==> src/rtl/bot_state_loader.sv <==
// bot_state_loader: gathers per-bot (vx, vy, x, y) records, converts them to Q-format and publishes one snapshot per round.
// Define BOT_LOADER_SAT_EN to clamp out-of-range values and report sat_flag; otherwise values wrap.
module bot_state_loader #(
  parameter int NUM_BOTS    = 3,
  parameter int IN_W        = 32,
  parameter int IN_FRAC     = 16,
  parameter int OUT_W       = 16,
  parameter int OUT_FRAC    = 11,
  parameter int DONE_CYCLES = 4
) (
  input  logic                      clk,
  input  logic                      rst,
  input  logic                      output_check,
  input  logic [NUM_BOTS-1:0]       bot_valid,
  input  logic [NUM_BOTS*IN_W-1:0]  bot_vx,
  input  logic [NUM_BOTS*IN_W-1:0]  bot_vy,
  input  logic [NUM_BOTS*IN_W-1:0]  bot_x,
  input  logic [NUM_BOTS*IN_W-1:0]  bot_y,
  output logic [NUM_BOTS-1:0]       bot_ack,
  output logic [NUM_BOTS*OUT_W-1:0] out_vx,
  output logic [NUM_BOTS*OUT_W-1:0] out_vy,
  output logic [NUM_BOTS*OUT_W-1:0] out_x,
  output logic [NUM_BOTS*OUT_W-1:0] out_y,
  output logic [NUM_BOTS-1:0]       sat_flag,
  output logic                      read_done
);
  localparam int SH = IN_FRAC - OUT_FRAC;
  localparam int XW = NUM_BOTS > 1 ? $clog2(NUM_BOTS) : 1;
  localparam int CW = $clog2(DONE_CYCLES + 1);
  localparam int FW = NUM_BOTS * OUT_W;
  typedef enum logic [1:0] {IDLE, SCAN, DONE} state_t;
`ifdef BOT_LOADER_SAT_EN
  // The shifted value fits OUT_W iff the input bits from the new sign bit upward all agree.
  function automatic logic ovf(input logic [IN_W-1:0] v);
    return !(&v[IN_W-1:OUT_W-1+SH] || !(|v[IN_W-1:OUT_W-1+SH]));
  endfunction
  function automatic logic [OUT_W-1:0] cvt(input logic [IN_W-1:0] v);
    return ovf(v) ? (v[IN_W-1] ? {1'b1, {(OUT_W-1){1'b0}}} : {1'b0, {(OUT_W-1){1'b1}}})
                  : OUT_W'($signed(v) >>> SH);
  endfunction
`else
  function automatic logic [OUT_W-1:0] cvt(input logic [IN_W-1:0] v);
    return OUT_W'($signed(v) >>> SH);
  endfunction
`endif
  state_t state_q, state_d;
  logic [XW-1:0] idx_q, idx_d;
  logic [CW-1:0] cnt_q, cnt_d;
  logic [NUM_BOTS-1:0] cap_q, cap_d, ack_q, ack_d;
  logic pend_q, pend_d, oc_q, rise, take;
  logic [FW-1:0] stg_vx_q, stg_vx_d, stg_vy_q, stg_vy_d, stg_x_q, stg_x_d, stg_y_q, stg_y_d;
  logic [FW-1:0] o_vx_q, o_vx_d, o_vy_q, o_vy_d, o_x_q, o_x_d, o_y_q, o_y_d;
`ifdef BOT_LOADER_SAT_EN
  logic [NUM_BOTS-1:0] stg_sat_q, stg_sat_d, sat_q, sat_d;
  assign sat_flag = sat_q;
`else
  assign sat_flag = '0;
`endif
  assign rise      = output_check & ~oc_q;
  assign take      = state_q == SCAN && bot_valid[idx_q] && !cap_q[idx_q];
  assign bot_ack   = ack_q;
  assign read_done = state_q == DONE;
  assign out_vx    = o_vx_q;
  assign out_vy    = o_vy_q;
  assign out_x     = o_x_q;
  assign out_y     = o_y_q;
  always_comb begin
    state_d  = state_q;
    idx_d    = idx_q;
    cnt_d    = cnt_q;
    cap_d    = cap_q;
    ack_d    = '0;
    pend_d   = pend_q;
    stg_vx_d = stg_vx_q;
    stg_vy_d = stg_vy_q;
    stg_x_d  = stg_x_q;
    stg_y_d  = stg_y_q;
    o_vx_d   = o_vx_q;
    o_vy_d   = o_vy_q;
    o_x_d    = o_x_q;
    o_y_d    = o_y_q;
`ifdef BOT_LOADER_SAT_EN
    stg_sat_d = stg_sat_q;
    sat_d     = sat_q;
`endif
    if (take) begin
      stg_vx_d[idx_q*OUT_W +: OUT_W] = cvt(bot_vx[idx_q*IN_W +: IN_W]);
      stg_vy_d[idx_q*OUT_W +: OUT_W] = cvt(bot_vy[idx_q*IN_W +: IN_W]);
      stg_x_d[idx_q*OUT_W +: OUT_W]  = cvt(bot_x[idx_q*IN_W +: IN_W]);
      stg_y_d[idx_q*OUT_W +: OUT_W]  = cvt(bot_y[idx_q*IN_W +: IN_W]);
`ifdef BOT_LOADER_SAT_EN
      stg_sat_d[idx_q] = ovf(bot_vx[idx_q*IN_W +: IN_W]) | ovf(bot_vy[idx_q*IN_W +: IN_W])
                       | ovf(bot_x[idx_q*IN_W +: IN_W]) | ovf(bot_y[idx_q*IN_W +: IN_W]);
`endif
      cap_d[idx_q] = 1'b1;
      ack_d[idx_q] = 1'b1;
    end
    case (state_q)
      SCAN:
        if (take && &cap_d) begin
          state_d = DONE;
          cap_d   = '0;
          idx_d   = '0;
          cnt_d   = '0;
          o_vx_d  = stg_vx_d;
          o_vy_d  = stg_vy_d;
          o_x_d   = stg_x_d;
          o_y_d   = stg_y_d;
`ifdef BOT_LOADER_SAT_EN
          sat_d   = stg_sat_d;
`endif
        end else idx_d = idx_q == XW'(NUM_BOTS - 1) ? '0 : idx_q + 1'b1;
      DONE: begin
        cnt_d  = cnt_q + 1'b1;
        pend_d = pend_q | rise;
        if (cnt_q == CW'(DONE_CYCLES - 1)) begin
          state_d = (pend_q | rise) ? SCAN : IDLE;
          pend_d  = 1'b0;
        end
      end
      default: state_d = rise ? SCAN : IDLE;
    endcase
  end
  always_ff @(posedge clk) begin
    if (rst) begin
      state_q  <= SCAN;
      idx_q    <= '0;
      cnt_q    <= '0;
      cap_q    <= '0;
      ack_q    <= '0;
      pend_q   <= 1'b0;
      oc_q     <= 1'b0;
      stg_vx_q <= '0;
      stg_vy_q <= '0;
      stg_x_q  <= '0;
      stg_y_q  <= '0;
      o_vx_q   <= '0;
      o_vy_q   <= '0;
      o_x_q    <= '0;
      o_y_q    <= '0;
`ifdef BOT_LOADER_SAT_EN
      stg_sat_q <= '0;
      sat_q     <= '0;
`endif
    end else begin
      state_q  <= state_d;
      idx_q    <= idx_d;
      cnt_q    <= cnt_d;
      cap_q    <= cap_d;
      ack_q    <= ack_d;
      pend_q   <= pend_d;
      oc_q     <= output_check;
      stg_vx_q <= stg_vx_d;
      stg_vy_q <= stg_vy_d;
      stg_x_q  <= stg_x_d;
      stg_y_q  <= stg_y_d;
      o_vx_q   <= o_vx_d;
      o_vy_q   <= o_vy_d;
      o_x_q    <= o_x_d;
      o_y_q    <= o_y_d;
`ifdef BOT_LOADER_SAT_EN
      stg_sat_q <= stg_sat_d;
      sat_q     <= sat_d;
`endif
    end
  end
endmodule
==> config.mk <==
export PLATFORM = asap7
export DESIGN_NAME = bot_state_loader
export DESIGN_NICKNAME = d
export VERILOG_FILES = /design/src/rtl/bot_state_loader.sv
export SDC_FILE = /design/constraint.sdc
export NUM_CORES = 1
export LEC_CHECK = 0
export BUFFER_PORTS_ARGS = -buffer_cell BUFx2_ASAP7_75t_R
export CAP_MARGIN = 20
export CORE_MARGIN = 1.2
export CORE_UTILIZATION = 40
export CORNER = WC
export CTS_CLUSTER_SIZE = 10
export DETAILED_ROUTE_END_ITERATION = 10
export HOLD_SLACK_MARGIN = 15.0
export PLACE_DENSITY = 0.66
export SETUP_SLACK_MARGIN = 30.0
export SYNTH_ARGS = -nofsm -noshare
export SYNTH_HDL_FRONTEND = slang
export SYNTH_SLANG_ARGS = --single-unit
==> constraint.sdc <==
# times in ps, capacitances in fF
create_clock -name clk -period 744 [get_ports clk]
set_clock_uncertainty 5 [all_clocks]
set_input_delay 111.6 -clock clk [delete_from_list [all_inputs] [get_ports clk]]
set_output_delay 111.6 -clock clk [all_outputs]
set_load 0.5 [all_outputs]
== Word-level counts from Yosys, hierarchy flattened ==
Cells that the tools add are included.

* Register bits after elaboration: 399
* Memories kept: 0
* Latch bits: 0
* Bits of input ports: 390
* Output and inout port bits: 199
* RAM bits: 0
* Memory bits (read-only): 0
* Word-level logic and storage cells: 78

* Multiplexer cells: 27
* Divide/modulo/power cells: 0
* Reduce and logical (&&, ||, !) cells: 11
* Order comparisons: 2
* Equal/unequal tests: 6
* Bitwise gates (word level): 5
* Shift-type cells: 9
* $mul: 0
* $add $sub $neg: 3

{| class="wikitable"
|+ Operator list
! operator !! count
|-
| variable part select 96 x 8 -> 21 bit || 4
|-
| bitwise mux 48 bit || 4
|-
| 2-to-1 mux 48 bit || 4
|-
| variable part select 16 x 34 -> 48 bit || 4
|-
| variable shift 16 x 34 -> 48 bit (first input constant) || 1
|-
| negation 6 -> 34 bit || 1
|-
| 2-to-1 mux 3 bit || 4
|-
| 2-to-1 mux 2 bit || 4
|-
| 2-to-1 mux 1 bit || 6
|-
| one-hot mux 3 bit (2 select lines) || 1
|-
| AND reduction 2 bit || 3
|-
| binary-select mux 1 bit (select 2 bit) || 2
|-
| equality test 2 bit (second input constant) || 2
|-
| logical AND 1 bit || 4
|-
| inequality test 2 x 1 -> 1 bit (second input constant) || 2
|-
| one-hot mux 2 bit (2 select lines) || 1
|-
| adder 3 x 1 -> 3 bit (second input constant) || 1
|-
| equality test 3 x 2 -> 1 bit (second input constant) || 1
|-
| less-than comparator 2 x 3 -> 1 bit (second input constant) || 1
|-
| bitwise OR 3 bit || 1
|-
| AND reduction 3 bit || 1
|-
| adder 2 x 1 -> 2 bit (second input constant) || 1
|-
| demux 1 bit (select 2 bit) || 1
|-
| equality test 2 x 1 -> 1 bit (second input constant) || 1
|-
| 7 further kinds || 8
|}

== Logic depth before layout (Yosys ltp) ==
Gate-level depths: netlist (run 1).

* Depth in word-level cells: 10
* Mapped depth: 9
* Gate-level depth less buffers: 6

== Least setup slack after synthesis (run 1) ==
OpenSTA, ideal clock, no wires.

* Path type: reg2reg
* Start point: register idx_q[0]
* End point: register o_vy_q[0], in the netlist out_vy[0]
* Slack: 267.4 ps
* Cell stages (with the launch flop): 10
* Data arrival time: 443.4 ps
* Library setup time: 28.2 ps
* Cell sequence: DFFHQNx1 -> BUFx6f -> NAND2x1 -> OA211x2 -> BUFx6f -> NOR3x1 -> AND3x1 -> BUFx2 -> BUFx2 -> OA22x2

* Word-level cells in the longest chain between the ends: 9

{| class="wikitable"
|+ RTL lines
! item !! RTL line !! RTL
|-
| start, declared || 47 || <nowiki>logic [XW-1:0] idx_q, idx_d;</nowiki>
|-
| start signal, assigned || 147 || <nowiki>idx_q <= idx_d;</nowiki>
|-
| branches (longest 9 deep; another with variable part select 96 x 8 -> 21 bit) || -- ||
|-
| end signal, assigned || 158 || <nowiki>o_vy_q <= o_vy_d;</nowiki>
|-
| end, declared || 52 || <nowiki>logic [FW-1:0] o_vx_q, o_vx_d, o_vy_q, o_vy_d, o_x_q, o_x_d, o_y_q, o_y_d;</nowiki>
|}

Parallel ways; which one is timed is not known. The select of a mux whose other input is x is not followed.
A chain may end at the register's enable or synchronous reset.

== Worst setup path in the final report (run 1) ==
* Start point: register idx_q[1]
* End point: register o_y_q[6], in the netlist out_y[6]

* Word-level cells in the longest chain between the ends: 9

{| class="wikitable"
|+ RTL lines
! item !! RTL line !! RTL
|-
| branches (longest 9 deep; another with variable part select 96 x 8 -> 21 bit) || -- ||
|-
| end signal, assigned || 160 || <nowiki>o_y_q <= o_y_d;</nowiki>
|-
| end, declared || 52 ||
|}

Parallel ways; which one is timed is not known. The select of a mux whose other input is x is not followed.

==> results of run 1 <==
-- area by class of cell --
class                   instances  area, sq um  share of cell area [%]
flip-flops and latches        399        116.4                   44.05
tie cells                       3       0.1312                 0.04967
clock inverters                 1       0.1458                 0.05519
well taps                     182        5.307                   2.009
clock buffers                  55        14.93                   5.652
repair buffers                429        32.47                   12.29
multi-input cells             642        77.22                   29.23
inverters                     401        17.60                   6.662
-- registers in the layout (all words and copies together) (netlist names) --
name / flops
bot_ack: 3
cap_q: 3
cnt_q: 3
idx_q: 2
oc_q: 1
out_vx: 48
out_vy: 48
out_x: 48
out_y: 48
pend_q: 1
state_q: 2
stg_vx_q: 48
stg_vy_q: 48
stg_x_q: 48
stg_y_q: 48
-- what timing repair did --
action | 4_1_cts | 5_1_grt
endpoints found under the hold margin | 5 | 0
setup endpoints to repair | 0 | 0
setup buffers | 0 | 0
hold buffers | 2 | 0
-- synth_stat cells (2+ instances only) --
| master | count | area, sq um |
|---|---|---|
| OA21x2 | 9 | 0.9185 |
| AND5x1 | 2 | 0.2333 |
| BUFx4f | 7 | 0.8165 |
| OA31x2 | 2 | 0.4374 |
| AO21x1 | 6 | 0.5249 |
| OA211x2 | 193 | 22.51 |
| AOI221x1 | 2 | 0.4082 |
| OR3x1 | 7 | 0.6124 |
| NOR2x1 | 2 | 0.1750 |
| OR4x1 | 192 | 19.60 |
| NAND2x1 | 7 | 0.6124 |
| AO32x1 | 2 | 0.2333 |
| DFFHQNx1 | 399 | 116.3 |
| OR5x1 | 2 | 0.2333 |
| AO31x2 | 2 | 0.4666 |
| OA22x2 | 192 | 27.99 |
| BUFx3 | 103 | 9.010 |
| INVx1 | 400 | 17.50 |
| BUFx6f | 104 | 15.16 |
| AND3x1 | 4 | 0.3499 |
| AND2x2 | 10 | 0.8748 |
| BUFx2 | 132 | 9.623 |
| NOR3x1 | 3 | 0.4811 |
| AOI21x1 | 4 | 0.4666 |
-- power breakdown --
part | internal, mW | switching (mW) | total (mW) | leakage, nW
Sequential | 0.579 | 0.0122 | 0.592 | 1030
Clock | 0.328 | 0.192 | 0.521 | 324
Combinational | 0.0849 | 0.0990 | 0.186 | 2220
-- cells by family after synthesis --
logic type / after synthesis
buffers and inverters: 747
DFF: 399
AOI/OAI and AO/OA: 412
and+or+nand+nor: 230
other: 1
-- path summary, 6_finish.rpt --
kind | end | slack (ps) | cells after the start
worst max-delay path | out_y[6] | 90 | 8
worst min-delay path | cnt_q[0] | 35 | 3
worst max register to register | out_y[6] | 90 | 8
worst min register to register | cnt_q[1] | 94 | 1
-- worst min-delay path, cell delays in order --
cell	delay (ps)
BUFx2	20
BUFx2	43
AOI21x1	19
-- through the flow --
| stage | std cells | util, % |
|---|---|---|
| floorplan | 1791 | - |
| global placement | 2053 | 40.90 |
| detailed placement | 2053 | 40.90 |
| CTS | 2111 | 43.40 |
| global route | 2112 | 43.47 |
| finish | 2112 | 43.47 |
-- layer usage --
metal,global-route usage [%],routed length [um],vias up
M7,0,0,-
M6,0,0,0
M5,2.764,298,0
M4,4.955,869,272
M3,16.13,2437,1255
M2,20.98,2206,8718
M1,-,-,6106
==> results.py, run 1 <==
metrics = {
    "status": {
        "status": "finished, final reports clean",
    },
    "drt": {
        "wire_per_inst_um": 2.752,
        "drc_errors": 0,
        "viasPerCell": 7.742,
        "ant_nets": 0,
        "drt_iter0_markers": 401,
        "dr_total_vias": 16350,
        "firstDrtPassIters": 6,
        "wirelength_mm": 5.812,
    },
    "floorplan": {
        "io_pins": 589,
        "rows": 91,
        "die-area_sq_um": 739.1,
        "coreArea_sq_um": 607.7,
        "die_w_um": 27.19,
        "die_height_um": 27.19,
        "start_util_pct": 40.45,
    },
    "power_and_ir_drop": {
        "peakVddDrop_v": 0.001746,
        "finalPower_mw": 1.299,
        "power_density_nw_per_um2": 4918,
        "p_leak_nw": 3577,
    },
    "final_layout": {
        "nNetsFinal": 2311,
        "syn_to_final_growth_pct": 7.487,
        "final_cell_mix": "BUFx2 (419), INVx1 (399), DFFHQNx1 (398)",
        "diodes": 0,
        "n_fill_cell": 2809,
        "finalInstanceArea_sq_um": 264.2,
        "layout-drive-gt1-share_pct": 46.48,
        "layout_commonest_cell": "BUFx2",
    },
    "worst_setup_path": {
        "r2r_start": "idx_q[1]",
        "cp.required_ps": 858,
        "worst-path-max-fanout": 62,
        "cpLargestDelayFamily": "buffers and inverters",
        "start_kind": "flop",
        "path_buf_inv": 4,
        "crit_chain": "INVx1 -> AND3x1 -> BUFx6f -> NOR3x1 -> AND3x1 -> BUFx6f -> BUFx24 -> OA22x2",
        "setup.worst_path.class": "flop to flop",
        "critPathLaunch": "idx_q[1]",
        "cp_slowest_cell": "DFFHQNx3",
        "cp_slowest_stage_delay_ps": 133,
        "arrival_ps": 768,
        "cp-end-kind": "flop",
    },
    "synth": {
        "synth_xor_area_share_pct": 0,
        "yosys_warnings": 1,
        "synthArstFlopShare_pct": 0,
        "synth_seq_area_share_pct": 47.34,
        "syn_area_sq_um": 245.8,
        "synthSimpleGateAreaFrac_pct": 9.462,
        "synth_comb_area_leader": "compound AO/OA/AOI/OAI gates",
        "synth_ff_type": "DFFHQNx1",
        "synth_cell_types": 27,
        "netlist_instances": 1789,
        "ys_seq_elements": 399,
        "synth_compound_area_share_pct": 21.96,
        "avgSynthCellArea_sq_um": 0.1374,
        "synthAdderAreaFrac_pct": 0,
    },
    "sta": {
        "timing.fmax_mhz": 1529,
        "setup_ws_ps": 89.97,
        "slew_violations": 0,
        "rsz0062_at_grt": "false",
        "min_period_over_period_pct": 87.91,
        "fin_crit_ps": 654.0,
        "setup_viol": 0,
        "hold_viol_final": 0,
        "hold_slack_ps": 35.47,
        "fin_tns_setup_ps": 0,
        "tightest_slew_ps": 318.3,
        "slew_headroom_pct": 0.5160,
    },
    "clocking": {
        "cts_tree": "done",
        "cts_root_buf": "BUFx8",
        "numCtsBuffers": 45,
        "cts_resized": 0,
        "path_clk_slew_ps": 17,
        "cts.htree.levels": 2,
        "clock_latency_ps": 136,
        "clk_path_buf_depth": 3,
        "cts.sinks": 399,
    },
    "global_routing": {
        "overflow": 0,
        "grt_max_degree": 97,
        "grt_pass1_wl_mm": 8.528,
        "grt_usage_pct": 9.061,
        "first_global_vias": 14980,
    },
    "place": {
        "placed_area_sq_um": 248.5,
        "place_ws_ps": 129.0,
        "dp_hpwl_mm": 3.947,
        "port_buffers": 393,
        "place.gp.congestion": 0.5577,
    },
    "min_path": {
        "hold_path_startpoint": "rst",
        "hold_path_class": "input port to flop",
    },
    "job": {
        "drv_cap": 0,
    },
}
(Power assumes the default switching activity.)
==> run 2, diff against run 1 <==
--- a/config.mk
+++ b/config.mk
@@ -5,6 +5,7 @@
 export SDC_FILE = /design/constraint.sdc
 export NUM_CORES = 1
 export LEC_CHECK = 0
+export ABC_AREA = 1
 export BUFFER_PORTS_ARGS = -buffer_cell BUFx2_ASAP7_75t_R
 export CAP_MARGIN = 20
 export CORE_MARGIN = 1.2
==> run 2 against run 1 <==
Compared with the run above: worst hold slack got worse by 3.0 ps; register-to-register slack got worse by 30 ps; clock-buffer cell count decreased by 7; wire length decreased by 2.3%; maximum frequency decreased by 4.4%; first-iteration DRC count decreased by 26%; synthesized area decreased by 0.58%; setup slack got worse by 30 ps.
==> results.py, run 2 <==
metrics = {
    "global_routing": {
        "grt_util_m3_pct": 15.76,
        "grt_max_degree": 112,
        "overflow": 0,
        "grt_usage_pct": 9.167,
        "grt_util_m4_pct": 4.737,
        "first_global_vias": 15740,
        "grt_busiest_layer": "M2",
        "gr-usage-m2_pct": 22.61,
        "grt_pass1_wl_mm": 8.693,
    },
    "sta": {
        "timing.fmax_mhz": 1461,
        "slew_headroom_pct": 18.00,
        "slew_violations": 0,
        "setup_ws_ps": 59.54,
        "rsz0062_at_grt": "false",
        "min_period_over_period_pct": 92.00,
        "tightest_slew_ps": 262.4,
        "setup_viol": 0,
        "fin_tns_setup_ps": 0,
        "hold_viol_final": 0,
        "fin_crit_ps": 684.5,
    },
    "drt": {
        "wire_per_inst_um": 2.261,
        "firstDrtPassIters": 4,
        "viasPerCell": 6.645,
        "dr_total_vias": 16690,
        "ant_nets": 0,
        "wirelength_mm": 5.679,
        "drt_iter0_markers": 295,
        "drc_errors": 0,
    },
    "floorplan": {
        "start_util_pct": 40.84,
        "die_w_um": 27.12,
        "rows": 90,
        "io_pins": 589,
        "die_height_um": 27.12,
        "coreArea_sq_um": 598.4,
        "die-area_sq_um": 735.2,
    },
    "synth": {
        "ys_seq_elements": 399,
        "netlist_instances": 1886,
        "synthArstFlopShare_pct": 0,
        "yosys_warnings": 1,
        "yosysTopAreaCellShare_pct": 47.62,
        "synth_area_leaders": "DFFHQNx1 (48%), AOI21x1 (15%), AND2x2 (8.7%)",
        "synth_common_cells": "INVx1 (405), DFFHQNx1 (399), AOI21x1 (305)",
        "synth_seq_area_share_pct": 47.62,
        "synth_ff_type": "DFFHQNx1",
        "synth_area_leader_cell": "DFFHQNx1",
        "avgSynthCellArea_sq_um": 0.1296,
        "synth_cell_types": 23,
        "syn_area_sq_um": 244.3,
        "yosysMostFrequentCell": "INVx1",
    },
    "worst_setup_path": {
        "worstReg2RegEnd": "out_vx[35]",
        "worst_path_most_repeated_cell": "AOI21x1",
        "worst-path-max-fanout": 82,
        "cp_slowest_stage_delay_ps": 127,
        "cpLargestDelayFamily": "buffers and inverters",
        "crit_chain": "INVx3 -> NOR2x2 -> BUFx3 -> AOI21x1 -> NOR2x1 -> NAND2x2 -> BUFx5 -> AND2x2 -> AOI21x1",
        "arrival_ps": 781,
        "r2r_cells": 9,
        "r2r_setup_slack_ps": 60,
        "cp_slowest_cell": "DFFHQNx1",
        "r2r_start": "idx_q[0]",
        "start_kind": "flop",
        "cp.required_ps": 840,
        "cp-end-kind": "flop",
        "path_buf_inv": 3,
        "setup.worst_path.class": "flop to flop",
    },
    "final_layout": {
        "layout-drive-gt1-share_pct": 35.29,
        "final_cell_mix": "BUFx2 (491), INVx1 (404), DFFHQNx1 (399)",
        "diodes": 0,
        "nNetsFinal": 2720,
        "n_fill_cell": 3012,
        "layout_commonest_cell": "BUFx2",
        "syn_to_final_growth_pct": 19.98,
    },
    "clocking": {
        "cts.sinks": 399,
        "cts.htree.levels": 2,
        "numCtsBuffers": 45,
        "path_clk_slew_ps": 16,
        "cts_root_buf": "BUFx8",
        "clk_path_buf_depth": 3,
        "cts_tree": "done",
        "clock_latency_ps": 136,
    },
    "min_path": {
        "hold_end": "stg_y_q[15]",
        "hold_path_startpoint": "bot_y[20]",
        "hold_depth": 4,
        "hold_path_class": "input port to flop",
    },
    "power_and_ir_drop": {
        "power_density_nw_per_um2": 4259,
        "p_leak_nw": 3931,
        "peakVddDrop_v": 0.001444,
    },
    "place": {
        "place_ws_ps": 5.736,
        "dp_hpwl_mm": 4.040,
        "place.gp.congestion": 0.5822,
        "port_buffers": 393,
    },
    "status": {
        "status": "finished, final reports clean",
    },
    "job": {
        "drv_cap": 0,
    },
}
run 2: worst max-delay path by stage:
stage               startpoint          to  slack, ps  depth (start not counted)
floorplan             idx_q[0]   out_vy[2]        228                         13
global placement      idx_q[0]  out_vx[13]          9                          9
detailed placement    idx_q[0]  out_vx[47]          6                          9
CTS                   idx_q[0]  out_vy[12]         33                         11
global route          idx_q[0]  out_vx[37]         38                          9
finish                idx_q[0]  out_vx[35]         60                          9
run 2: worst reg2reg max path, delay by kind of cell, from the launching register on:
family | cells | stage delay, ps
DFF | 1 | 127
and+or+nand+nor | 4 | 236
buffers and inverters | 3 | 209
AOI/OAI and AO/OA | 2 | 74
run 2: layer usage:
layer | vias up | routed length, um
M1 | 6638 | -
M3 | 980 | 2324
M5 | 2 | 229
M2 | 8842 | 2373
M4 | 228 | 752
M7 | - | 0
M6 | 2 | 0
run 2: through the flow:
step	hold slack (ps)	std cells	power, mW	utilization (%)	area (sq um)
finish	32.44	2512	1.249	48.99	293.2
global route	22.47	2512	1.285	48.99	293.2
CTS	24.75	2501	1.256	48.80	292.0
detailed placement	87.06	2371	0.7406	45.38	271.5
global placement	86.86	2371	0.7386	45.38	271.5
floorplan	80.16	1888	0.7079	-	244.4
run 2: cells by family after synthesis:
group                  synth area share (%)
DFF                                   47.62
AOI/OAI and AO/OA                     24.11
other                               0.01790
buffers and inverters                 11.38
and+or+nand+nor                       16.87
run 2: layout make-up:
cell class | count | area (sq um) | area share [%]
Sequential cell | 399 | 116.3 | 39.69
Multi-Input combinational cell | 959 | 100.2 | 34.16
Timing Repair Buffer | 514 | 38.75 | 13.22
Inverter | 408 | 17.96 | 6.127
Clock buffer | 48 | 14.42 | 4.919
Tap cell | 180 | 5.249 | 1.790
Clock inverter | 1 | 0.1458 | 0.04973
Tie cell | 3 | 0.1312 | 0.04476
run 2: repair_timing:
action                     in CTS  in global routing
hold buffers                   81                  0
hold endpoints to repair      161                  0
setup endpoints to repair     178                170
setup buffers                   0                 11
gates cloned                    0                  0
pin swaps                       0                  1
gates resized for setup         1                  6
run 2: where the power goes:
part / switching [mW] / internal (mW)
logic: 0.102 / 0.0694
clock network: 0.192 / 0.321
registers: 0.0104 / 0.550
==> run 3, diff against run 2 <==
==> constraint.sdc (replaced) <==
# times in ps, capacitances in fF
create_clock -name clk -period 666 [get_ports clk]
set_clock_uncertainty 5 [all_clocks]
set_input_delay 99.9 -clock clk [delete_from_list [all_inputs] [get_ports clk]]
set_output_delay 99.9 -clock clk [all_outputs]
set_load 0.5 [all_outputs]
==> run 3 against run 2 <==
Compared with the run above: die area is the same; global-route usage grew 0.11 points; critical path depth grew 2; worst hold slack lost 11 ps; cell count grew 1.7%; combinational power grew 13%; wire length grew 1.1%; non-clock buffer count grew 42; final area grew 1.4%; critical path type unchanged.
==> results.py, run 3 (synthesis gave the netlist of run 2 again) <==
metrics = {
    "power_and_ir_drop": {
        "peakVddDrop_v": 0.001546,
        "p_leak_nw": 4011,
        "power_density_nw_per_um2": 4706,
    },
    "sta": {
        "rsz0062_at_grt": "false",
        "setup_viol": 0,
        "fin_tns_setup_ps": 0,
        "min_period_over_period_pct": 92.78,
        "slew_violations": 0,
        "hold_viol_final": 0,
        "fin_crit_ps": 617.9,
        "slew_headroom_pct": 15.89,
        "timing.fmax_mhz": 1618,
        "tightest_slew_ps": 269.1,
        "setup_ws_ps": 48.10,
    },
    "min_path": {
        "hold_path_startpoint": "bot_vy[84]",
        "hold_path_class": "input port to flop",
    },
    "final_layout": {
        "nNetsFinal": 2762,
        "layout-drive-gt1-share_pct": 36.52,
        "n_fill_cell": 2942,
        "multi_input_area_sq_um": 100.3,
        "fin_cells": 2554,
        "final_cell_mix": "BUFx2 (528), INVx1 (404), DFFHQNx1 (399)",
        "diodes": 0,
        "finalInstanceArea_sq_um": 297.4,
        "regArea_sq_um": 116.3,
        "layout_commonest_cell": "BUFx2",
        "syn_to_final_growth_pct": 21.71,
    },
    "floorplan": {
        "die_w_um": 27.12,
        "die-area_sq_um": 735.2,
        "coreArea_sq_um": 598.4,
        "io_pins": 589,
        "start_util_pct": 40.84,
        "rows": 90,
        "die_height_um": 27.12,
    },
    "global_routing": {
        "overflow": 0,
        "grt_busiest_layer": "M2",
        "first_global_vias": 16110,
        "gr-usage-m2_pct": 22.89,
        "grt_usage_pct": 9.279,
        "grt_max_degree": 99,
        "grt_util_m3_pct": 16.19,
        "grt_pass1_wl_mm": 8.819,
        "grt_util_m4_pct": 4.455,
    },
    "job": {
        "drv_cap": 0,
    },
    "clocking": {
        "numCtsBuffers": 45,
        "cts.htree.levels": 2,
        "cts_tree": "done",
        "cts_root_buf": "BUFx8",
        "clk_path_buf_depth": 3,
        "path_clk_slew_ps": 17,
        "clock_latency_ps": 137,
        "cts.sinks": 399,
    },
    "place": {
        "place.gp.congestion": 0.5714,
        "dpl.cell_count": 2375,
        "port_buffers": 393,
        "dp_hpwl_mm": 4.094,
        "placed_area_sq_um": 272.4,
        "place_ws_ps": 19.88,
    },
    "drt": {
        "drt_iter0_markers": 266,
        "wire_per_inst_um": 2.249,
        "firstDrtPassIters": 3,
        "drc_errors": 0,
        "ant_nets": 0,
        "wirelength_mm": 5.744,
        "viasPerCell": 6.584,
        "dr_total_vias": 16820,
    },
    "worst_setup_path": {
        "r2r_setup_slack_ps": 48,
        "cp_slowest_cell": "DFFHQNx1",
        "setup.worst_path.class": "flop to flop",
        "crit_chain": "BUFx2 -> NAND2x1 -> NOR2x1 -> AOI21x1 -> NOR2x2 -> AOI21x1 -> NOR2x2 -> NAND2x2 -> BUFx10 -> AND2x2 -> AOI21x1",
        "arrival_ps": 734,
        "start_kind": "flop",
        "cp-end-kind": "flop",
        "worst_path_most_repeated_cell": "AOI21x1",
        "cp.required_ps": 782,
        "critPathLaunch": "idx_q[0]",
        "r2r_start": "idx_q[0]",
        "worst-path-max-fanout": 95,
        "cp_slowest_stage_delay_ps": 95,
    },
    "status": {
        "status": "finished, final reports clean",
    },
}
## run 3: report_power, final
group	switching [mW]	internal, mW
registers	0.0114	0.614
logic	0.115	0.0795
clock network	0.216	0.359
total	0.343	1.05
## run 3: what timing repair did
item | CTS | global route
endpoints found under the setup margin | 189 | 184
gates resized for setup | 1 | 7
hold buffers | 113 | 14
setup buffers | 0 | 1
endpoints found under the hold margin | 192 | 16
cloned | 0 | 1
## run 3: final cells by class
class | count | share of cell area [%]
Tap cell | 180 | 1.765
Inverter | 408 | 6.035
Timing Repair Buffer | 556 | 14.40
Sequential cell | 399 | 39.12
Multi-Input combinational cell | 959 | 33.73
Tie cell | 3 | 0.04412
Clock inverter | 1 | 0.04902
Clock buffer | 48 | 4.849
## run 3: worst max-delay path, delay by kind of cell, from the launching register on
kind                   cells  cell delay [ps]
AOI/OAI and AO/OA          3               87
and+or+nand+nor            6              226
buffers and inverters      2              109
DFF                        1               95
## run 3: path summary, 6_finish.rpt
check,end,cells past startpoint
worst max-delay path,out_y[18],11
worst max register to register,out_y[18],11
worst min register to register,out_vy[33],3
worst min-delay path,stg_vy_q[47],4
## run 3: metrics by stage
stage          total power, mW  util [%]  hold slack, ps
6_report                 1.400     49.70           21.15
5_1_grt                  1.440     49.70           15.03
4_1_cts                  1.407     49.34           15.03
3_5_place_dp            0.8286     45.53           87.15
3_3_place_gp            0.8261     45.53           86.42
2_1_floorplan           0.7905         -           80.16
## run 3: layer usage
metal | wire (um) | vias up
M5 | 230 | 2
M3 | 2384 | 934
M4 | 718 | 241
M6 | 0 | 0
M7 | 0 | -
M2 | 2410 | 8917
M1 | - | 6722
